This design was run with modified .lib files in place of the original ASAP7 PDK's. Gate delays, capacitances and power were changed (see the excerpt below), so these are not the results of the original ASAP7. The PDK's .lef, .gds and wire RC files are unchanged.

===== src/rtl/turn_sequencer.sv =====
// turn_sequencer: two-player turn controller for the ui_render animators.
// A move request loads the active player's target x, strobes that player's
// animator, waits for its turn_done (or a timeout), commits the position,
// checks for a win at the flag and then passes the turn to the other player.
//
// Handshake semantics: i_move_req is a one-cycle request and is accepted only
// when the sequencer is idle (o_busy low) and the game is not over. Requests
// at any other time, and requests with zero steps, are dropped without effect.
// o_busy stays high from acceptance until the move has been committed.
// o_pN_move_start is a level strobe held for START_HOLD cycles with
// o_pN_target_x already stable. i_pN_turn_done comes from the render clock
// domain and is synchronised here. Only its rising edge counts, and only while
// the sequencer is waiting on that player.
module turn_sequencer #(
  parameter int START_X      = 20,
  parameter int TILE_SPACING = 60,
  parameter int MAX_X        = 620,
  parameter int START_HOLD   = 8,
  parameter int TIMEOUT_CYC  = 2**26
) (
  input  logic       clk_100mhz,
  input  logic       btn_reset,
  input  logic       i_move_req,
  input  logic [1:0] i_move_steps,
  input  logic       i_p1_turn_done,
  input  logic       i_p2_turn_done,
  output logic [9:0] o_p1_target_x,
  output logic       o_p1_move_start,
  output logic [9:0] o_p2_target_x,
  output logic       o_p2_move_start,
  output logic       o_active_player,
  output logic       o_busy,
  output logic       o_game_over,
  output logic [1:0] o_winner,
  output logic       o_timeout_err,
  output logic [3:0] o_p1_tile,
  output logic [3:0] o_p2_tile,
  output logic [2:0] o_dbg_state
);

  localparam int CNT_W  = (TIMEOUT_CYC > 2) ? $clog2(TIMEOUT_CYC) : 1;
  localparam int HOLD_W = $clog2(START_HOLD + 1);
  localparam logic [CNT_W-1:0]  TIMEOUT_LAST = CNT_W'(TIMEOUT_CYC - 1);
  localparam logic [HOLD_W-1:0] HOLD_DONE    = HOLD_W'(START_HOLD);
  localparam logic [9:0]        START_X10    = 10'(START_X);
  localparam logic [9:0]        MAX_X10      = 10'(MAX_X);

  typedef enum logic [2:0] {
    S_IDLE   = 3'd0,
    S_ISSUE  = 3'd1,
    S_WAIT   = 3'd2,
    S_COMMIT = 3'd3,
    S_OVER   = 3'd4
  } state_t;

  state_t              r_state;
  state_t              w_next_state;
  logic [HOLD_W-1:0]   r_hold_cnt;
  logic [CNT_W-1:0]    r_wait_cnt;
  logic [2:0]          r_p1_sync;
  logic [2:0]          r_p2_sync;
  logic [9:0]          r_p1_target;
  logic [9:0]          r_p2_target;
  logic [9:0]          r_p1_cur;
  logic [9:0]          r_p2_cur;
  logic [3:0]          r_p1_tile;
  logic [3:0]          r_p2_tile;
  logic                r_p1_start;
  logic                r_p2_start;
  logic                r_active;
  logic                r_busy;
  logic                r_game_over;
  logic [1:0]          r_winner;
  logic                r_timeout_err;

  logic                w_p1_done_evt;
  logic                w_p2_done_evt;
  logic                w_done_act;
  logic [9:0]          w_act_cur;
  logic [9:0]          w_act_target;
  logic [10:0]         w_sum;
  logic [9:0]          w_new_x;
  logic [3:0]          w_commit_tile;
  logic                w_accept;
  logic                w_strobe;
  logic                w_timeout;
  logic                w_commit;
  logic                w_win;

  // Rising edge of the synchronised done level, one clk_100mhz cycle wide.
  assign w_p1_done_evt = r_p1_sync[1] & ~r_p1_sync[2];
  assign w_p2_done_evt = r_p2_sync[1] & ~r_p2_sync[2];
  assign w_done_act    = r_active ? w_p2_done_evt : w_p1_done_evt;

  // New position is formed in 11 bits so an overshoot past the flag is seen
  // before clamping.
  assign w_act_cur     = r_active ? r_p2_cur : r_p1_cur;
  assign w_act_target  = r_active ? r_p2_target : r_p1_target;
  assign w_sum         = {1'b0, w_act_cur} + (11'(i_move_steps) * 11'(TILE_SPACING));
  assign w_new_x       = (w_sum > 11'(MAX_X)) ? MAX_X10 : w_sum[9:0];
  assign w_commit_tile = 4'((w_act_target - START_X10) / 10'(TILE_SPACING));

  // Two-flop synchroniser plus an edge-detect flop for each render-domain done.
  always_ff @(posedge clk_100mhz or posedge btn_reset) begin
    if (btn_reset) begin
      r_p1_sync <= 3'b000;
      r_p2_sync <= 3'b000;
    end else begin
      r_p1_sync <= {r_p1_sync[1:0], i_p1_turn_done};
      r_p2_sync <= {r_p2_sync[1:0], i_p2_turn_done};
    end
  end

  // FSM state register.
  always_ff @(posedge clk_100mhz or posedge btn_reset) begin
    if (btn_reset) r_state <= S_IDLE;
    else           r_state <= w_next_state;
  end

  // FSM next-state and per-cycle control decode.
  always_comb begin
    w_next_state = r_state;
    w_accept     = 1'b0;
    w_strobe     = 1'b0;
    w_timeout    = 1'b0;
    w_commit     = 1'b0;
    w_win        = 1'b0;
    case (r_state)
      S_IDLE: begin
        if (i_move_req && (i_move_steps != 2'd0) && !r_game_over) begin
          w_accept     = 1'b1;
          w_next_state = S_ISSUE;
        end
      end
      S_ISSUE: begin
        if (r_hold_cnt == HOLD_DONE) w_next_state = S_WAIT;
        else                         w_strobe     = 1'b1;
      end
      S_WAIT: begin
        if (w_done_act) begin
          w_next_state = S_COMMIT;
        end else if (r_wait_cnt == TIMEOUT_LAST) begin
          w_timeout    = 1'b1;
          w_next_state = S_COMMIT;
        end
      end
      S_COMMIT: begin
        w_commit = 1'b1;
        if (w_act_target == MAX_X10) begin
          w_win        = 1'b1;
          w_next_state = S_OVER;
        end else begin
          w_next_state = S_IDLE;
        end
      end
      S_OVER:  w_next_state = S_OVER;
      default: w_next_state = S_IDLE;
    endcase
  end

  // Strobe-hold and timeout counters; each is cleared outside its own state.
  always_ff @(posedge clk_100mhz or posedge btn_reset) begin
    if (btn_reset) begin
      r_hold_cnt <= '0;
      r_wait_cnt <= '0;
    end else begin
      if (r_state != S_ISSUE) r_hold_cnt <= '0;
      else if (w_strobe)      r_hold_cnt <= r_hold_cnt + 1'b1;
      if (r_state != S_WAIT)  r_wait_cnt <= '0;
      else                    r_wait_cnt <= r_wait_cnt + 1'b1;
    end
  end

  // Player positions, strobes and game status, updated on accept and commit.
  always_ff @(posedge clk_100mhz or posedge btn_reset) begin
    if (btn_reset) begin
      r_p1_target   <= START_X10;
      r_p2_target   <= START_X10;
      r_p1_cur      <= START_X10;
      r_p2_cur      <= START_X10;
      r_p1_tile     <= 4'd0;
      r_p2_tile     <= 4'd0;
      r_p1_start    <= 1'b0;
      r_p2_start    <= 1'b0;
      r_active      <= 1'b0;
      r_busy        <= 1'b0;
      r_game_over   <= 1'b0;
      r_winner      <= 2'b00;
      r_timeout_err <= 1'b0;
    end else begin
      r_p1_start <= w_strobe & ~r_active;
      r_p2_start <= w_strobe & r_active;
      if (w_accept) begin
        r_busy <= 1'b1;
        if (r_active) r_p2_target <= w_new_x;
        else          r_p1_target <= w_new_x;
      end
      if (w_timeout) r_timeout_err <= 1'b1;
      if (w_commit) begin
        r_busy <= 1'b0;
        if (r_active) begin
          r_p2_cur  <= r_p2_target;
          r_p2_tile <= w_commit_tile;
        end else begin
          r_p1_cur  <= r_p1_target;
          r_p1_tile <= w_commit_tile;
        end
        if (w_win) begin
          r_game_over <= 1'b1;
          r_winner    <= r_active ? 2'b10 : 2'b01;
        end else begin
          r_active <= ~r_active;
        end
      end
    end
  end

  assign o_p1_target_x   = r_p1_target;
  assign o_p2_target_x   = r_p2_target;
  assign o_p1_move_start = r_p1_start;
  assign o_p2_move_start = r_p2_start;
  assign o_active_player = r_active;
  assign o_busy          = r_busy;
  assign o_game_over     = r_game_over;
  assign o_winner        = r_winner;
  assign o_timeout_err   = r_timeout_err;
  assign o_p1_tile       = r_p1_tile;
  assign o_p2_tile       = r_p2_tile;
  assign o_dbg_state     = r_state;

endmodule

===== config.mk =====
export PLATFORM = asap7
export DESIGN_NAME = turn_sequencer
export DESIGN_NICKNAME = d
export VERILOG_FILES = /design/src/rtl/turn_sequencer.sv
export SDC_FILE = /design/constraint.sdc
export NUM_CORES = 1
export LEC_CHECK = 0
export BUFFER_PORTS_ARGS = -buffer_cell BUFx2_ASAP7_75t_R
export CORE_UTILIZATION = 55
export CORNER = TC
export CTS_BUF_LIST = BUFx4_ASAP7_75t_R BUFx8_ASAP7_75t_R
export DETAILED_ROUTE_END_ITERATION = 8
export MAX_ROUTING_LAYER = M5
export PLACE_DENSITY = 0.78
export SYNTH_ARGS = -nofsm -noshare
export SYNTH_HDL_FRONTEND = slang
export SYNTH_SLANG_ARGS = --single-unit
export TC_NLDM_LIB_FILES = /design/modified/asap7sc7p5t_AO_RVT_TT_nldm_211120.lib /design/modified/asap7sc7p5t_INVBUF_RVT_TT_nldm_220122.lib /design/modified/asap7sc7p5t_OA_RVT_TT_nldm_211120.lib /design/modified/asap7sc7p5t_SIMPLE_RVT_TT_nldm_211120.lib /design/modified/asap7sc7p5t_SEQ_RVT_TT_nldm_220123.lib

===== constraint.sdc =====
# times in ps, capacitances in fF
create_clock -name clk_100mhz -period 865 [get_ports clk_100mhz]
set_input_delay 43.25 -clock clk_100mhz [delete_from_list [all_inputs] [get_ports clk_100mhz]]
set_output_delay 43.25 -clock clk_100mhz [all_outputs]
set_load 2 [all_outputs]

===== asap7_excerpts/config.mk =====
# From asap7/config.mk (excerpt)
# A value set with ?= is a default, which the design's own settings replace.
export DONT_USE_CELLS          = *x1p*_ASAP7* *xp*_ASAP7*
export DONT_USE_CELLS          += SDF* ICG*
export IO_PLACER_H             ?= M4
export IO_PLACER_V             ?= M5
export PLACE_DENSITY ?= 0.60
export MIN_ROUTING_LAYER       ?= M2
export MIN_CLK_ROUTING_LAYER   ?= M4
export MAX_ROUTING_LAYER       ?= M7

===== asap7_excerpts/tech.lef =====
# From asap7/lef/asap7_tech_1x_201209.lef (excerpt)
LAYER M1
  TYPE ROUTING ;
  DIRECTION VERTICAL ;
  PITCH 0.036 ;
  WIDTH 0.018 ;
END M1
LAYER M2
  TYPE ROUTING ;
  DIRECTION HORIZONTAL ;
  WIDTH 0.018 ;
  PITCH 0.045 0.036 ;
END M2
LAYER M3
  TYPE ROUTING ;
  DIRECTION VERTICAL ;
  PITCH 0.036 ;
  WIDTH 0.018 ;
END M3
LAYER M4
  TYPE ROUTING ;
  DIRECTION HORIZONTAL ;
  PITCH 0.048 ;
  WIDTH 0.024 ;
END M4
LAYER M5
  TYPE ROUTING ;
  DIRECTION VERTICAL ;
  PITCH 0.048 ;
  WIDTH 0.024 ;
END M5
LAYER M6
  TYPE ROUTING ;
  DIRECTION HORIZONTAL ;
  PITCH 0.064 ;
  WIDTH 0.032 ;
END M6
LAYER M7
  TYPE ROUTING ;
  DIRECTION VERTICAL ;
  PITCH 0.064 ;
  WIDTH 0.032 ;
  TYPE ROUTING ;
  DIRECTION VERTICAL ;
END M7
# From asap7/lef/asap7sc7p5t_28_R_1x_220121a.lef (excerpt)
SITE asap7sc7p5t
  CLASS CORE ;
  SIZE 0.054 BY 0.270 ;
END asap7sc7p5t

===== asap7_excerpts/setRC.tcl =====
# From asap7/setRC.tcl (excerpt)
# Resistance in kohm and capacitance in fF, per um of wire. Final timing uses extracted values instead.
set_layer_rc -layer M2 -resistance 4.62311E-02 -capacitance 1.84542E-01
set_layer_rc -layer M3 -resistance 3.63251E-02 -capacitance 1.53955E-01
set_layer_rc -layer M4 -resistance 2.03083E-02 -capacitance 1.89434E-01
set_layer_rc -layer M5 -resistance 1.93005E-02 -capacitance 1.71593E-01
set_layer_rc -layer M6 -resistance 1.18619E-02 -capacitance 1.76146E-01
set_layer_rc -layer M7 -resistance 1.25311E-02 -capacitance 1.47030E-01
set_wire_rc -signal -resistance 3.23151E-02 -capacitance 1.73323E-01
set_wire_rc -clock -resistance 5.13971E-02 -capacitance 1.44549E-01

===== asap7_excerpts/modified/cells.lib =====
/* modified .lib: these are not the original PDK's values */
/* An excerpt, not the whole library; the values are the modified ones that the flow read. Cells:
   for some kinds of gate, the type with the most total area after synthesis (run 1). Some cells of
   the worst setup path after synthesis (run 1) are included. Delay tables are given for some arcs
   of that path, cut to the rows and columns near its slews and loads. Where several tables fit an
   arc's edges, the slowest sets its delay; tables that set no delay on this path are left out. The
   other tables are samples, cut to their first index points. All files have the units and
   conditions of the first. Other cells, attributes and tables are omitted. */
/* /design/modified/asap7sc7p5t_AO_RVT_TT_nldm_211120.lib (modified) */
library (asap7sc7p5t_AO_RVT_TT_nldm_211120) {
  delay_model : table_lookup;
  capacitive_load_unit (1,ff);
  leakage_power_unit : "1pW";
  time_unit : "1ps";
  voltage_unit : "1V";
  nom_voltage : 0.7;
  lu_table_template (delay_template_7x7_x1) {
    variable_1 : input_net_transition;
    variable_2 : total_output_net_capacitance;
  }
  cell (AO21x1_ASAP7_75t_R) {
    area : 0.08748;
    leakage_power () {
      value : 245.093;
    }
    pin (Y) {
      direction : output;
      function : "(A1 * A2) + (B)";
      max_capacitance : 46.08;
      timing () {
        related_pin : "B";
        timing_sense : positive_unate;
        timing_type : combinational;
        when : "(!A1 * A2)";
        cell_fall (delay_template_7x7_x1) {
          index_1 ("5, 10");
          index_2 ("0.72, 1.44, 2.88");
          values ( \
            "29.134, 33.4057, 40.7791", \
            "30.8818, 35.1539, 42.5228" \
          );
        }
      }
    }
    pin (A1) {
      direction : input;
      capacitance : 0.489302;
    }
    pin (A2) {
      direction : input;
      capacitance : 0.501618;
    }
    pin (B) {
      direction : input;
      capacitance : 0.502249;
    }
  }
}
/* /design/modified/asap7sc7p5t_INVBUF_RVT_TT_nldm_220122.lib (modified) */
library (asap7sc7p5t_INVBUF_RVT_TT_nldm_211120) {
  lu_table_template (delay_template_7x7_x1) {
    variable_1 : input_net_transition;
    variable_2 : total_output_net_capacitance;
  }
  cell (BUFx2_ASAP7_75t_R) {
    area : 0.0729;
    leakage_power () {
      value : 238.745;
    }
    pin (Y) {
      direction : output;
      function : "A";
      max_capacitance : 92.16;
      timing () {
        related_pin : "A";
        timing_sense : positive_unate;
        timing_type : combinational;
        cell_rise (delay_template_7x7_x1) {
          index_1 ("20, 40");
          index_2 ("1.44, 2.88, 5.76, 11.52");
          values ( \
            "21.5415, 24.7495, 30.589, 41.7487", \
            "26.8002, 30.1088, 36.0092, 47.2166" \
          );
        }
      }
    }
    pin (A) {
      direction : input;
      capacitance : 0.464823;
    }
  }
  cell (INVx1_ASAP7_75t_R) {
    area : 0.04374;
    leakage_power () {
      value : 61.9021;
    }
    pin (Y) {
      direction : output;
      function : "!A";
      max_capacitance : 46.08;
      timing () {
        related_pin : "A";
        timing_sense : negative_unate;
        timing_type : combinational;
        cell_rise (delay_template_7x7_x1) {
          index_1 ("20, 40");
          index_2 ("0.72, 1.44, 2.88");
          values ( \
            "18.0854, 23.819, 33.0168", \
            "24.4762, 32.2898, 44.0483" \
          );
        }
      }
    }
    pin (A) {
      direction : input;
      capacitance : 0.446348;
    }
  }
}
/* /design/modified/asap7sc7p5t_OA_RVT_TT_nldm_211120.lib (modified) */
library (asap7sc7p5t_OA_RVT_TT_nldm_211120) {
  lu_table_template (delay_template_7x7_x1) {
    variable_1 : input_net_transition;
    variable_2 : total_output_net_capacitance;
  }
  power_lut_template (power_template_7x7_x1) {
    variable_1 : input_transition_time;
    variable_2 : total_output_net_capacitance;
  }
  cell (OA21x2_ASAP7_75t_R) {
    area : 0.10206;
    leakage_power () {
      value : 307.632;
    }
    pin (Y) {
      direction : output;
      function : "(A1 * B) + (A2 * B)";
      max_capacitance : 92.16;
      timing () {
        related_pin : "A1";
        timing_sense : positive_unate;
        timing_type : combinational;
        cell_rise (delay_template_7x7_x1) {
          index_1 ("20, 40, 80");
          index_2 ("2.88, 5.76");
          values ( \
            "38.6087, 46.9753", \
            "46.0052, 54.3493", \
            "56.1846, 64.6155" \
          );
        }
      }
      internal_power () {
        related_pin : "B";
        when : "(!A1 * A2)";
        rise_power (power_template_7x7_x1) {
          index_1 ("5, 10, 20");
          index_2 ("1.44, 2.88");
          values ( \
            "0.151036, 0.158335", \
            "0.147816, 0.154895", \
            "0.144177, 0.147455" \
          );
        }
      }
    }
    pin (A1) {
      direction : input;
      capacitance : 0.477028;
    }
    pin (A2) {
      direction : input;
      capacitance : 0.503006;
    }
    pin (B) {
      direction : input;
      capacitance : 0.492482;
    }
  }
}
/* /design/modified/asap7sc7p5t_SIMPLE_RVT_TT_nldm_211120.lib (modified) */
library (asap7sc7p5t_SIMPLE_RVT_TT_nldm_211120) {
  lu_table_template (delay_template_7x7_x1) {
    variable_1 : input_net_transition;
    variable_2 : total_output_net_capacitance;
  }
  power_lut_template (power_template_7x7_x1) {
    variable_1 : input_transition_time;
    variable_2 : total_output_net_capacitance;
  }
  cell (AND2x2_ASAP7_75t_R) {
    area : 0.08748;
    leakage_power () {
      value : 286.091;
    }
    pin (Y) {
      direction : output;
      function : "(A * B)";
      max_capacitance : 92.16;
    }
    pin (A) {
      direction : input;
      capacitance : 0.497826;
    }
    pin (B) {
      direction : input;
      capacitance : 0.542112;
    }
  }
  cell (AND3x1_ASAP7_75t_R) {
    area : 0.08748;
    pin (Y) {
      direction : output;
      function : "(A * B * C)";
      max_capacitance : 46.08;
      timing () {
        related_pin : "C";
        timing_sense : positive_unate;
        timing_type : combinational;
        cell_fall (delay_template_7x7_x1) {
          index_1 ("20, 40");
          index_2 ("0.72, 1.44, 2.88");
          values ( \
            "19.6724, 22.2487, 26.9903", \
            "24.9385, 27.6238, 32.4865" \
          );
        }
      }
    }
    pin (A) {
      direction : input;
      capacitance : 0.607448;
    }
    pin (B) {
      direction : input;
      capacitance : 0.569605;
    }
    pin (C) {
      direction : input;
      capacitance : 0.568859;
    }
  }
  cell (FAx1_ASAP7_75t_R) {
    area : 0.20412;
    leakage_power () {
      value : 307.674;
    }
    pin (CON) {
      direction : output;
      function : "(!A * !B) + (!A * !CI) + (!B * !CI)";
      max_capacitance : 46.08;
      timing () {
        related_pin : "CI";
        timing_sense : negative_unate;
        timing_type : combinational;
        when : "(!A * B)";
        cell_rise (delay_template_7x7_x1) {
          index_1 ("20, 40, 80");
          index_2 ("0.72, 1.44, 2.88");
          values ( \
            "29.7865, 37.3878, 52.113", \
            "38.0327, 45.9032, 60.6354", \
            "49.5888, 60.1915, 77.6887" \
          );
        }
      }
    }
    pin (SN) {
      direction : output;
      function : "(A * B * !CI) + (A * !B * CI) + (!A * B * CI) + (!A * !B * !CI)";
      max_capacitance : 46.08;
    }
    pin (A) {
      direction : input;
      capacitance : 1.84523;
    }
    pin (B) {
      direction : input;
      capacitance : 2.01668;
    }
    pin (CI) {
      direction : input;
      capacitance : 1.5094;
    }
  }
  cell (NAND2x1_ASAP7_75t_R) {
    area : 0.08748;
    leakage_power () {
      value : 132.291;
    }
    pin (Y) {
      direction : output;
      function : "(!A) + (!B)";
      max_capacitance : 46.08;
      timing () {
        related_pin : "A";
        timing_sense : negative_unate;
        timing_type : combinational;
        cell_rise (delay_template_7x7_x1) {
          index_1 ("5, 10, 20");
          index_2 ("0.72, 1.44");
          values ( \
            "16.9147, 21.7463", \
            "19.7108, 24.701", \
            "25.6736, 30.5698" \
          );
        }
      }
      internal_power () {
        related_pin : "B";
        rise_power (power_template_7x7_x1) {
          index_1 ("5, 10");
          index_2 ("0.72, 1.44");
          values ( \
            "0.14736, 0.153222", \
            "0.141563, 0.146156" \
          );
        }
      }
    }
    pin (A) {
      direction : input;
      capacitance : 0.722834;
    }
    pin (B) {
      direction : input;
      capacitance : 0.722942;
    }
  }
  cell (NOR2x1_ASAP7_75t_R) {
    area : 0.08748;
    leakage_power () {
      value : 149.354;
    }
    pin (Y) {
      direction : output;
      function : "(!A * !B)";
      max_capacitance : 46.08;
      timing () {
        related_pin : "A";
        timing_sense : negative_unate;
        timing_type : combinational;
        cell_rise (delay_template_7x7_x1) {
          index_1 ("5, 10, 20");
          index_2 ("0.72, 1.44, 2.88");
          values ( \
            "11.2054, 14.5927, 21.2658", \
            "13.0207, 16.4348, 23.1426", \
            "15.903, 19.702, 26.4458" \
          );
        }
      }
    }
    pin (A) {
      direction : input;
      capacitance : 0.75102;
    }
    pin (B) {
      direction : input;
      capacitance : 0.762885;
    }
  }
  cell (OR3x1_ASAP7_75t_R) {
    area : 0.08748;
    leakage_power () {
      value : 189.67;
    }
    pin (Y) {
      direction : output;
      function : "(A) + (B) + (C)";
      max_capacitance : 46.08;
      timing () {
        related_pin : "A";
        timing_sense : positive_unate;
        timing_type : combinational;
        cell_rise (delay_template_7x7_x1) {
          index_1 ("5, 10");
          index_2 ("0.72, 1.44");
          values ( \
            "17.2961, 21.2745", \
            "19.4745, 23.4454" \
          );
        }
      }
    }
    pin (A) {
      direction : input;
      capacitance : 0.508698;
    }
    pin (B) {
      direction : input;
      capacitance : 0.475633;
    }
    pin (C) {
      direction : input;
      capacitance : 0.475879;
    }
  }
  cell (TIEHIx1_ASAP7_75t_R) {
    area : 0.04374;
    leakage_power () {
      value : 1.69229;
    }
    pin (H) {
      direction : output;
      function : "1";
    }
  }
  cell (XNOR2x2_ASAP7_75t_R) {
    area : 0.16038;
    leakage_power () {
      value : 364.267;
    }
    pin (Y) {
      direction : output;
      function : "(A * B) + (!A * !B)";
      max_capacitance : 92.16;
      timing () {
        related_pin : "A";
        timing_sense : positive_unate;
        timing_type : combinational;
        when : "B";
        cell_rise (delay_template_7x7_x1) {
          index_1 ("5, 10, 20");
          index_2 ("1.44, 2.88");
          values ( \
            "33.0693, 38.6502", \
            "34.8129, 40.393", \
            "38.2078, 43.7695" \
          );
        }
      }
    }
    pin (A) {
      direction : input;
      capacitance : 0.719765;
    }
    pin (B) {
      direction : input;
      capacitance : 0.695858;
    }
  }
}
/* /design/modified/asap7sc7p5t_SEQ_RVT_TT_nldm_220123.lib (modified) */
library (asap7sc7p5t_SEQ_RVT_TT_nldm_220123) {
  lu_table_template (delay_template_7x7) {
    variable_1 : input_net_transition;
    variable_2 : total_output_net_capacitance;
  }
  power_lut_template (passive_power_template_7x1) {
    variable_1 : input_transition_time;
  }
  cell (DFFASRHQNx1_ASAP7_75t_R) {
    area : 0.37908;
    leakage_power () {
      value : 617.508;
    }
    pin (QN) {
      direction : output;
      function : "IQN";
      max_capacitance : 46.08;
      timing () {
        related_pin : "CLK";
        timing_sense : non_unate;
        timing_type : rising_edge;
        cell_fall (delay_template_7x7) {
          index_1 ("5, 10, 20");
          index_2 ("1.44, 2.88");
          values ( \
            "58.7143, 67.8883", \
            "60.4565, 69.6349", \
            "63.8491, 73.0293" \
          );
        }
      }
    }
    pin (CLK) {
      direction : input;
      capacitance : 0.421238;
      internal_power () {
        when : "(!D * !RESETN * !SETN * !QN)";
        rise_power (passive_power_template_7x1) {
          index_1 ("5, 10, 20");
          values ( \
            "0.309736, 0.306365, 0.300704" \
          );
        }
      }
    }
    pin (D) {
      direction : input;
      capacitance : 0.511128;
    }
    pin (RESETN) {
      direction : input;
      capacitance : 0.673209;
    }
    pin (SETN) {
      direction : input;
      capacitance : 0.9823;
    }
    ff (IQN,IQNN) {
      clear : "!SETN";
      clocked_on : "CLK";
      next_state : "!D";
      preset : "!RESETN";
    }
  }
}

The following results are with the modified .lib, not the original.
* Cells and area after synthesis (run 1), for the excerpt's cell types *
cells by type
  cell type         count  area (sq um)
  DFFASRHQNx1       95     36.013
  NAND2x1           55     4.811
  OA21x2            44     4.491
  AND2x2            42     3.674
  AO21x1            42     3.674
  AND3x1            41     3.587
  INVx1             65     2.843
  OR3x1             23     2.012
  XNOR2x2           12     1.925
  BUFx2             22     1.604
  NOR2x1            18     1.575
  FAx1              5      1.021
  TIEHIx1           1      0.044
  other types (19)  82     10.016
  total             547    77.289

* Slew, load and delay along the worst setup path after synthesis (run 1) *
Ideal clock, no wire load.

start of the path
  path type = register to register
  clock arrival at the launching flip-flop = 0.0 ps

arcs
  cell type    arc        edge in and out  slew at the input (ps)  output load (fF)  arc delay (ps)  arrival at the output (ps)
  DFFASRHQNx1  CLK to QN  rise to fall     0.0                     1.67              58.4            58.4
  INVx1        A to Y     fall to rise     29.7                    1.70              29.8            88.2
  BUFx2        A to Y     rise to rise     35.1                    6.18              35.5            123.7
  BUFx2        A to Y     rise to rise     30.2                    5.60              33.0            156.7
  BUFx2        A to Y     rise to rise     27.7                    5.43              32.0            188.7
  BUFx2        A to Y     rise to rise     26.9                    8.47              37.7            226.5
  AOI21x1      A1 to Y    rise to fall     39.5                    2.02              30.2            256.6
  FAx1         B to CON   fall to rise     34.6                    0.45              35.4            292.0
  INVx1        A to Y     rise to fall     49.1                    1.51              30.5            322.5
  FAx1         CI to CON  fall to rise     33.6                    0.45              32.5            354.9
  INVx1        A to Y     rise to fall     45.7                    1.51              29.7            384.6
  FAx1         CI to CON  fall to rise     32.6                    0.45              32.0            416.6
  INVx1        A to Y     rise to fall     45.4                    1.51              29.6            446.2
  FAx1         CI to CON  fall to rise     32.5                    2.83              56.9            503.1
  INVx1        A to Y     rise to fall     89.7                    1.11              33.7            536.8
  AND3x1       C to Y     fall to fall     39.6                    0.50              24.0            560.8
  AO21x1       B to Y     fall to fall     7.5                     0.82              30.6            591.4
  OAI21x1      A2 to Y    fall to rise     16.9                    0.47              16.2            607.6
  OA21x2       A1 to Y    rise to rise     20.5                    3.07              39.4            647.0
  INVx1        A to Y     rise to fall     25.5                    2.13              26.9            673.9
  OA211x2      C to Y     fall to fall     31.0                    1.00              59.1            732.9
  AO21x1       A2 to Y    fall to fall     18.5                    0.51              30.8            763.7

end of the path
  arrival time = 763.7 ps
  required time = 856.4 ps
  path slack = 92.7 ps

The following results are with the modified .lib, not the original.
==> flow_metrics.env, run 1 <==
export IMPL_status="finished clean"
export IMPL_period_share_pct=88.9
export IMPL_htreeDepth=3
export IMPL_area_delta_synth_final_pct=13.8
export IMPL_die_y_um=13.9
export IMPL_dieArea_um2=192
export IMPL_slew_violations=0
export IMPL_ios=46
export IMPL_hp_class="input pin to register"
export IMPL_row_count=43
export IMPL_place_hpwl_um=1070
export IMPL_critPathKind="register to register"
export IMPL_tightest_slew_ps=196
export IMPL_arrival_ps=825
export IMPL_vdd_ir_drop_max_mv=0.852
export IMPL_top_usage_layer="M2"
export IMPL_clk_latency_ps=62
export IMPL_max_freq_mhz=1300
export IMPL_drt_total_wl_um=1430
export IMPL_grt_pass1_vias=4950
export IMPL_worst_setup_path_end_kind="register"
export IMPL_synth_comb_area_leader="simple AND/OR/NAND/NOR gates"
export IMPL_layout_drive_gt1_share_pct=29.7
export IMPL_ys_seq_area_share_pct=46.6
export IMPL_p_leak_uw=0.131
export IMPL_final_hold_violation_count=0
export IMPL_nNetsFinal=696
export IMPL_dpl_instance_area_um2=86.1
export IMPL_viasPerCell=6.80
export IMPL_fillers=738
export IMPL_place_congestion=0.597
export IMPL_gr_usage_m3_pct=19.7
export IMPL_grt_usage_pct=12.2
export IMPL_final_area_um2=88.0
export IMPL_path_clk_slew_ps=26
export IMPL_clock_sinks=95
export IMPL_synth_compound_area_share_pct=17.1
export IMPL_power_density_nw_per_um2=1770
export IMPL_grt_pass1_wl_um=2340
export IMPL_fin_setup_tns_ps=0
export IMPL_numCtsBuffers=9
export IMPL_wl_per_cell_um=1.84
export IMPL_m2_usage_pct=21.3
export IMPL_final_setup_skew_ps=4.67
export IMPL_seq_area_um2=36.0
export IMPL_fin_util_pct=64.1
export IMPL_initial_utilization_pct=56.3
export IMPL_drc_errors=0
export IMPL_synthArstFlopShare_pct=100
export IMPL_use_m4_pct=2.09
export IMPL_cts_buffer_depth=2
export IMPL_crit_required_ps=921
export IMPL_fp_coreArea_um2=137
export IMPL_io_buffers=45
export IMPL_startpoint_type="register"
export IMPL_multi_input_area_um2=36.8
export IMPL_die_x_um=13.9
export IMPL_drtIter0Drc=131
export IMPL_syn_inst=547
export IMPL_ys_ff_latch=95
export IMPL_cts_root_buffer_cell="BUFx4"
export IMPL_rsz0062_at_grt="false"
export IMPL_synth_fa_ha_area_share_pct=1.49
export IMPL_ys_flop_type="DFFASRHQNx1"
export IMPL_overflow=0
export IMPL_cts_tree="built"
export IMPL_synth_area_um2=77.3
export IMPL_synth_cell_types=32
export IMPL_drt_first_pass_iters=4
export IMPL_grt_start_max_net_pins=56
export IMPL_finalSetupViolations=0
export IMPL_max_slew_margin_pct=38.9
export IMPL_num_vias=5256
export IMPL_avgSynthCellArea_um2=0.141
export IMPL_cts_setup_buffers=0
export IMPL_postRouteAntennaNets=0
export IMPL_synth_warnings=1
export IMPL_synth_simple_gate_area_share_pct=25.0
export IMPL_diodes=0
export IMPL_synthXorXnorAreaFrac_pct=3.94
export IMPL_drv_cap=0
export IMPL_post_cts_resized=0
export IMPL_min_period_ps=769
export IMPL_cp_max_fo=37
cells by family (layout without fill, tap and decap cells):
family          count (synthesis)  after routing
simple gates                  215            215
compound gates                124            124
flops                          95             95
buf+inv                        87            133
xor+xnor                       19             19
fa+ha+maj                       6              6
other cells                     1             95
flip-flops by register name (all words and copies together), names as in the netlist, 2 cells and up:
register       flops
o_winner           2
o_p1_target_x     10
r_hold_cnt         4
r_p2_cur          10
o_p1_tile          4
r_p1_cur          10
r_p2_sync          3
o_dbg_state        3
o_p2_tile          4
r_wait_cnt        26
r_p1_sync          3
o_p2_target_x     10
synth_stat cells, types with 2 or more instances:
cell type / n / area share [%]
OAI21x1: 7 / 1.1
BUFx2: 22 / 2.1
AOI211x1: 2 / 0.45
OR3x1: 23 / 2.6
XOR2x2: 7 / 1.5
OA31x2: 2 / 0.57
AND4x1: 2 / 0.26
INVx1: 65 / 3.7
DFFASRHQNx1: 95 / 47
FAx1: 5 / 1.3
AND5x1: 2 / 0.30
AND2x2: 42 / 4.8
XNOR2x2: 12 / 2.5
OA211x2: 5 / 0.75
OR4x1: 6 / 0.79
NAND3x1: 2 / 0.42
AO22x1: 2 / 0.34
OA21x2: 44 / 5.8
OR5x1: 5 / 0.75
AND3x1: 41 / 4.6
NOR2x1: 18 / 2.0
AO211x2: 2 / 0.60
NAND2x1: 55 / 6.2
AO32x1: 6 / 0.91
AO21x1: 42 / 4.8
AOI21x1: 10 / 1.5
OR2x2: 18 / 2.0
stage by stage:
| step | std cells | hold WS (ps) | power, uW | setup WS (ps) |
|---|---|---|---|---|
| 6_report | 773 | 9.54 | 156 | 96.1 |
| 5_1_grt | 773 | 4.11 | 161 | 51.8 |
| 4_1_cts | 773 | 7.72 | 156 | 98.8 |
| 3_5_place_dp | 755 | 48.1 | 98.0 | 107 |
| 3_3_place_gp | 755 | 48.0 | 98.0 | 131 |
| 2_1_floorplan | 641 | 32.8 | 96.8 | 92.7 |
final cells by class:
cell class / instances / share of cell area, %
clock buffers: 9 / 1.04
flip-flops and latches: 95 / 40.9
multi-input cells: 364 / 41.8
inverters: 65 / 3.30
clock inverters: 5 / 0.795
tie cells: 95 / 4.72
repair buffers: 54 / 4.56
well taps: 86 / 2.85
placed cells by master (no fill, tap or decap), types with 2 or more instances in the layout:
cell / Yosys / routed
OR3x1: 23 / 23
OA31x2: 2 / 2
FAx1: 5 / 5
NOR2x1: 18 / 18
AO22x1: 2 / 2
BUFx3: 0 / 5
TIEHIx1: 1 / 95
OR4x1: 6 / 6
NAND2x1: 55 / 55
AO32x1: 6 / 6
OA211x2: 5 / 5
XOR2x2: 7 / 7
OA21x2: 44 / 44
AOI211x1: 2 / 2
OR2x2: 18 / 18
DFFASRHQNx1: 95 / 95
BUFx4: 0 / 9
XNOR2x2: 12 / 12
INVx4: 0 / 3
AO211x2: 2 / 2
INVx1: 65 / 63
OR5x1: 5 / 5
NAND3x1: 2 / 2
AO21x1: 42 / 42
INVx2: 0 / 2
AND4x1: 2 / 2
AND3x1: 41 / 41
BUFx2: 22 / 49
AND2x2: 42 / 42
AOI21x1: 10 / 10
OAI21x1: 7 / 7
AND5x1: 2 / 2
final timing paths:
kind                       slack [ps]                to  cells past startpoint            start
max                                96  o_p1_target_x[1]                     18  o_active_player
min                                10      r_p1_sync[0]                      3   i_p1_turn_done
max reg2reg                        96  o_p1_target_x[1]                     18  o_active_player
min reg2reg                        49      r_p1_sync[1]                      1     r_p1_sync[0]
max in group asynchronous         726     r_hold_cnt[3]                      3        btn_reset
min in group asynchronous          12  o_p2_target_x[0]                      2        btn_reset
timing repair:
item	4_1_cts	5_1_grt
hold buffers	4	0
hold endpoints to repair	2	0
endpoints found under the setup margin	0	0
worst max-delay path, stage by stage (launching register included):
cell and delay [ps]:
DFFASRHQNx1 73, INVx2 24, BUFx3 55, AOI21x1 42
FAx1 42, INVx1 33, FAx1 38, INVx1 33
FAx1 35, INVx1 32, FAx1 65, INVx1 39
AND3x1 26, AO21x1 32, OAI21x1 17, OA21x2 46
INVx1 33, OA211x2 64, AO21x1 31
per-layer routing:
| metal | share of wire [%] | vias to the layer above | routed length, um |
|---|---|---|---|
| M1 | - | 1981 | - |
| M2 | 37 | 2903 | 523 |
| M3 | 52 | 339 | 737 |
| M4 | 9.1 | 33 | 129 |
| M5 | 2.4 | 0 | 34 |
| M6 | 0 | 0 | 0 |
| M7 | 0 | - | 0 |
where the power goes:
part / internal (uW) / total (uW) / switching (uW)
Clock: 19.8 / 60.4 / 40.6
Sequential: 86.5 / 86.6 / 0.115
Combinational: 2.03 / 8.85 / 6.72
(Power assumes the default switching activity.)
==> run 2, diff against run 1 <==
- CTS_BUF_LIST: BUFx4_ASAP7_75t_R BUFx8_ASAP7_75t_R -> not set
- CTS_CLUSTER_DIAMETER: not set -> 20
- RECOVER_POWER: not set -> 50
The following results are with the modified .lib, not the original.
==> run 2 against run 1 <==
The flow now finishes with violations (slew limit). Final cell count stayed put. Largest cell class unchanged. Hold slack unchanged. Clock power barely moved. Via count about the same. Critical path depth unchanged. Sequential power about the same. Highest routed layer unchanged. Sequential share of layout area about the same. Cell area hardly changed. Clock-buffer cell count unchanged. Critical path type unchanged. Global-route usage did not move. Largest power group unchanged. Fmax stayed put. Critical endpoint unchanged.
==> flow_metrics.env, run 2 (same netlist as run 1, synthesis figures left out) <==
export IMPL_drc_errors=0
export IMPL_dieArea_um2=192
export IMPL_use_m4_pct=2.09
export IMPL_final_hold_violation_count=0
export IMPL_post_cts_resized=0
export IMPL_numCtsBuffers=9
export IMPL_initial_utilization_pct=56.3
export IMPL_period_share_pct=88.9
export IMPL_cts_root_buffer_cell="BUFx4"
export IMPL_io_buffers=45
export IMPL_grt_start_max_net_pins=56
export IMPL_violations="slew limit"
export IMPL_cts_tree="built"
export IMPL_final_setup_skew_ps=4.67
export IMPL_reg2reg_slack_ps=96
export IMPL_overflow=0
export IMPL_max_slew_margin_pct=-73.2
export IMPL_clock_sinks=95
export IMPL_grt_pass1_vias=4950
export IMPL_power_density_nw_per_um2=1770
export IMPL_slew_violations=42
export IMPL_place_hpwl_um=1070
export IMPL_die_x_um=13.9
export IMPL_viasPerCell=6.80
export IMPL_startpoint_type="register"
export IMPL_p_leak_uw=0.130
export IMPL_area_delta_synth_final_pct=13.8
export IMPL_path_clk_slew_ps=26
export IMPL_die_y_um=13.9
export IMPL_htreeDepth=3
export IMPL_fillers=738
export IMPL_drtIter0Drc=131
export IMPL_clk_latency_ps=62
export IMPL_reg2reg_to="o_p1_target_x[1]"
export IMPL_r2r_cells=18
export IMPL_seq_area_um2=36.0
export IMPL_rsz0062_at_grt="false"
export IMPL_arrival_ps=825
export IMPL_regMostFlops="r_wait_cnt"
export IMPL_hp_start="i_p1_turn_done"
export IMPL_vdd_ir_drop_max_mv=0.852
export IMPL_critPathKind="register to register"
export IMPL_drt_first_pass_iters=4
export IMPL_grt_pass1_wl_um=2340
export IMPL_top_usage_layer="M2"
export IMPL_status="complete, but fails checks"
export IMPL_final_area_um2=87.9
export IMPL_place_congestion=0.597
export IMPL_cts_buffer_depth=2
export IMPL_ios=46
export IMPL_nNetsFinal=696
export IMPL_crit_required_ps=921
export IMPL_fin_setup_tns_ps=0
export IMPL_min_period_ps=769
export IMPL_largest_reg_flops=26
export IMPL_hp_class="input pin to register"
export IMPL_mostFrequentLayoutCells="DFFASRHQNx1 (95), TIEHIx1 (95), INVx1 (64)"
export IMPL_cp_max_fo=37
export IMPL_diodes=0
export IMPL_reg2reg_from="o_active_player"
export IMPL_gr_usage_m3_pct=19.7
export IMPL_wl_per_cell_um=1.84
export IMPL_layout_drive_gt1_share_pct=29.5
export IMPL_grt_usage_pct=12.2
export IMPL_row_count=43
export IMPL_fin_util_pct=64.0
export IMPL_m2_usage_pct=21.3
export IMPL_num_vias=5258
export IMPL_fp_coreArea_um2=137
export IMPL_worst_setup_path_end_kind="register"
export IMPL_finalSetupViolations=0
export IMPL_max_freq_mhz=1300
export IMPL_dpl_instance_area_um2=86.1
export IMPL_hold_end="r_p1_sync[0]"
export IMPL_drt_total_wl_um=1430
export IMPL_multi_input_area_um2=36.8
export IMPL_hold_path_depth=3
export IMPL_tightest_slew_ps=554
export IMPL_drv_cap=0
export IMPL_postRouteAntennaNets=0
-- run 2: cell count changes in the layout (fill, tap and decap cells not counted) --
cell	change
BUFx2	+1
BUFx3	-1
INVx1	+1
INVx4	-1
-- run 2: power by group --
group	internal, uW	total (uW)	switching, uW	leakage (uW)
logic	1.98	8.77	6.68	0.0979
registers	86.5	86.7	0.115	0.0300
clock network	19.8	60.4	40.6	0.00261
total	108	156	47.4	0.130
-- run 2: critical path, stage by stage, from the launching register on --
cell	delay (ps)
DFFASRHQNx1	73
INVx2	24
BUFx3	55
AOI21x1	42
FAx1	42
INVx1	33
FAx1	38
INVx1	33
FAx1	35
INVx1	32
FAx1	65
INVx1	39
AND3x1	26
AO21x1	32
OAI21x1	17
OA21x2	46
INVx1	33
OA211x2	64
AO21x1	31
-- run 2: repair_timing --
action / CTS / global route
setup buffers: 0 / 0
hold buffers: 4 / 0
endpoints found under the hold margin: 2 / 0
-- run 2: worst max path at each step --
stage,from,endpoint,slack (ps)
3_3_place_gp,o_active_player,o_p2_target_x[0],131
4_1_cts,o_active_player,o_p1_target_x[0],99
3_5_place_dp,o_active_player,o_p1_target_x[0],107
2_1_floorplan,o_active_player,o_p2_target_x[0],93
5_1_grt,o_active_player,o_p1_target_x[1],52
6_report,o_active_player,o_p1_target_x[1],96
-- run 2: cell type report --
cell class | count | area share, %
tap | 86 | 2.85
sequential | 95 | 41.0
multi-input combinational | 364 | 41.8
timing repair buffer | 54 | 4.54
clock buffer | 9 | 1.04
clock inverter | 5 | 0.796
inverter | 65 | 3.25
tie | 95 | 4.73
-- run 2: layer usage --
metal | vias up | routed length, um
M1 | 1981 | -
M2 | 2903 | 523
M3 | 341 | 737
M4 | 33 | 129
M5 | 0 | 34
M6 | 0 | 0
M7 | - | 0
-- run 2: metrics by stage --
stage               cells  setup slack [ps]  total power (uW)  hold WS (ps)
global route          773              51.8               161          4.11
floorplan             641              92.7              96.8          32.8
finish                773              96.1               156          9.54
global placement      755               131              98.0          48.0
detailed placement    755               107              98.0          48.1
CTS                   773              98.8               156          7.72
==> run 3, diff against run 2 <==
- CORE_MARGIN: not set -> 1
- CORE_UTILIZATION: 55 -> 54
- PLACE_DENSITY: 0.78 -> 0.77
The following results are with the modified .lib, not the original.
==> run 3 against run 2 <==
The run still ends with slew limit unresolved. Die area rose by 1.6%. Clock power rose by 1%. Non-clock buffer count did not move. Sequential power barely moved. Critical path depth rose by 2. Routed wire length rose by 1.7%. Sequential share of layout area barely moved. Utilization fell by 2.1 points. Critical endpoint is now o_p1_target_x[0]. Highest routed layer unchanged.
==> flow_metrics.env, run 3 (same netlist as run 1, synthesis figures left out) <==
export IMPL_status="complete, but fails checks"
export IMPL_violations="slew limit"
export IMPL_critPathKind="register to register"
export IMPL_fp_coreArea_um2=142
export IMPL_dieArea_um2=195
export IMPL_final_hold_violation_count=0
export IMPL_grt_pass1_wl_um=2350
export IMPL_largest_reg_flops=26
export IMPL_nNetsFinal=696
export IMPL_startpoint_type="register"
export IMPL_regMostFlops="r_wait_cnt"
export IMPL_crit_required_ps=921
export IMPL_dpl_instance_area_um2=86.1
export IMPL_numCtsBuffers=9
export IMPL_pre_cts_slack_ps=90.0
export IMPL_max_freq_mhz=1270
export IMPL_cts_setup_buffers=0
export IMPL_critPathMaxStageDelay_ps=64
export IMPL_arrival_ps=842
export IMPL_die_y_um=14.0
export IMPL_place_congestion=0.598
export IMPL_cts_root_buffer_cell="BUFx4"
export IMPL_final_area_um2=87.9
export IMPL_max_slew_margin_pct=-109
export IMPL_drtIter0Drc=123
export IMPL_grt_usage_pct=12.3
export IMPL_vdd_ir_drop_max_mv=0.647
export IMPL_fin_setup_tns_ps=0
export IMPL_path_cells="BUFx3 > AND2x2 > AO21x1 > OR2x2 > FAx1 > FAx1 > INVx1 > FAx1 > INVx1 > FAx1 > INVx1 > FAx1 > INVx1 > AND3x1 > AO21x1 > OAI21x1 > OA21x2 > INVx1 > OA211x2 > AO21x1"
export IMPL_slew_violations=57
export IMPL_place_hpwl_um=1080
export IMPL_period_share_pct=90.9
export IMPL_cts_tree="built"
export IMPL_final_setup_skew_ps=4.36
export IMPL_finalSetupViolations=0
export IMPL_min_period_ps=787
export IMPL_hp_class="input pin to register"
export IMPL_initial_utilization_pct=54.5
export IMPL_overflow=0
export IMPL_worst_setup_path_end_kind="register"
export IMPL_cts_buffer_depth=2
export IMPL_row_count=44
export IMPL_drt_total_wl_um=1450
export IMPL_io_buffers=45
export IMPL_grt_pass1_vias=4871
export IMPL_path_clk_slew_ps=26
export IMPL_drt_first_pass_iters=4
export IMPL_p_leak_uw=0.130
export IMPL_clock_sinks=95
export IMPL_htreeDepth=3
export IMPL_grt_start_max_net_pins=57
export IMPL_cp_max_fo=29
export IMPL_num_vias=5328
export IMPL_crit_slowest_cell="OA211x2"
export IMPL_r2r_cells=20
export IMPL_layout_drive_gt1_share_pct=29.5
export IMPL_diodes=0
export IMPL_die_x_um=14.0
export IMPL_mostFrequentLayoutCells="DFFASRHQNx1 (95), TIEHIx1 (95), INVx1 (66)"
export IMPL_viasPerCell=6.86
export IMPL_clk_latency_ps=63
export IMPL_postRouteAntennaNets=0
export IMPL_rsz0062_at_grt="false"
export IMPL_tightest_slew_ps=670
export IMPL_drc_errors=0
export IMPL_wl_per_cell_um=1.86
export IMPL_ios=46
export IMPL_setup_ws_ps=78.3
export IMPL_power_density_nw_per_um2=1780
export IMPL_fillers=738
export IMPL_drv_cap=0
export IMPL_power_uw=157
export IMPL_hold_path_depth=3
export IMPL_area_delta_synth_final_pct=13.7
-- run 3: cell type report --
type	instances	area [um2]	share of cell area, %
clock inverter	7	0.569	0.647
timing repair buffer	54	3.99	4.55
tie	95	4.16	4.73
multi-input combinational	364	36.8	41.9
clock buffer	9	0.919	1.05
sequential	95	36.0	41.0
tap	88	2.57	2.92
inverter	65	2.86	3.25
-- run 3: critical path: cells and delay by family (launching register included) --
kind | cells | cell delay [ps]
adders and majority gates | 5 | 201
DFF | 1 | 62
AOI/OAI and AO/OA | 6 | 216
buffers and inverters | 6 | 208
and+or+nand+nor | 3 | 85
-- run 3: metrics by stage --
step | hold slack [ps] | cells | utilization, %
5_1_grt | 5.30 | 777 | 62.0
4_1_cts | 7.95 | 777 | 62.0
6_report | 10.9 | 777 | 62.0
3_3_place_gp | 48.0 | 757 | 60.8
3_5_place_dp | 48.1 | 757 | 60.8
2_1_floorplan | 32.8 | 641 | -
-- run 3: where the power goes --
part / internal (uW) / switching [uW]
clock network: 20.1 / 41.2
logic: 1.99 / 6.71
registers: 86.5 / 0.117
total: 109 / 48.1
-- run 3: final timing paths --
kind | from | end | slack, ps
max reg2reg | o_active_player | o_p1_target_x[0] | 78
min reg2reg | r_p1_sync[0] | r_p1_sync[1] | 49
max | o_active_player | o_p1_target_x[0] | 78
max in group asynchronous | btn_reset | r_p1_cur[4] | 401
min in group asynchronous | btn_reset | o_p2_tile[3] | 161
min | i_p1_turn_done | r_p1_sync[0] | 11
-- run 3: repair_timing --
action	in CTS	in global routing
hold endpoints to repair	2	0
endpoints found under the setup margin	0	0
hold buffers	4	0
resized for setup	0	0
-- run 3: per-layer routing --
| layer | track usage, % | wire length (um) | part of all wire [%] | up-vias |
|---|---|---|---|---|
| M7 | - | 0 | 0 | - |
| M6 | - | 0 | 0 | 0 |
| M5 | 2.75 | 33 | 2.3 | 0 |
| M4 | 2.04 | 141 | 9.7 | 32 |
| M3 | 19.3 | 737 | 51 | 337 |
| M2 | 21.9 | 536 | 37 | 2977 |
| M1 | - | - | - | 1982 |
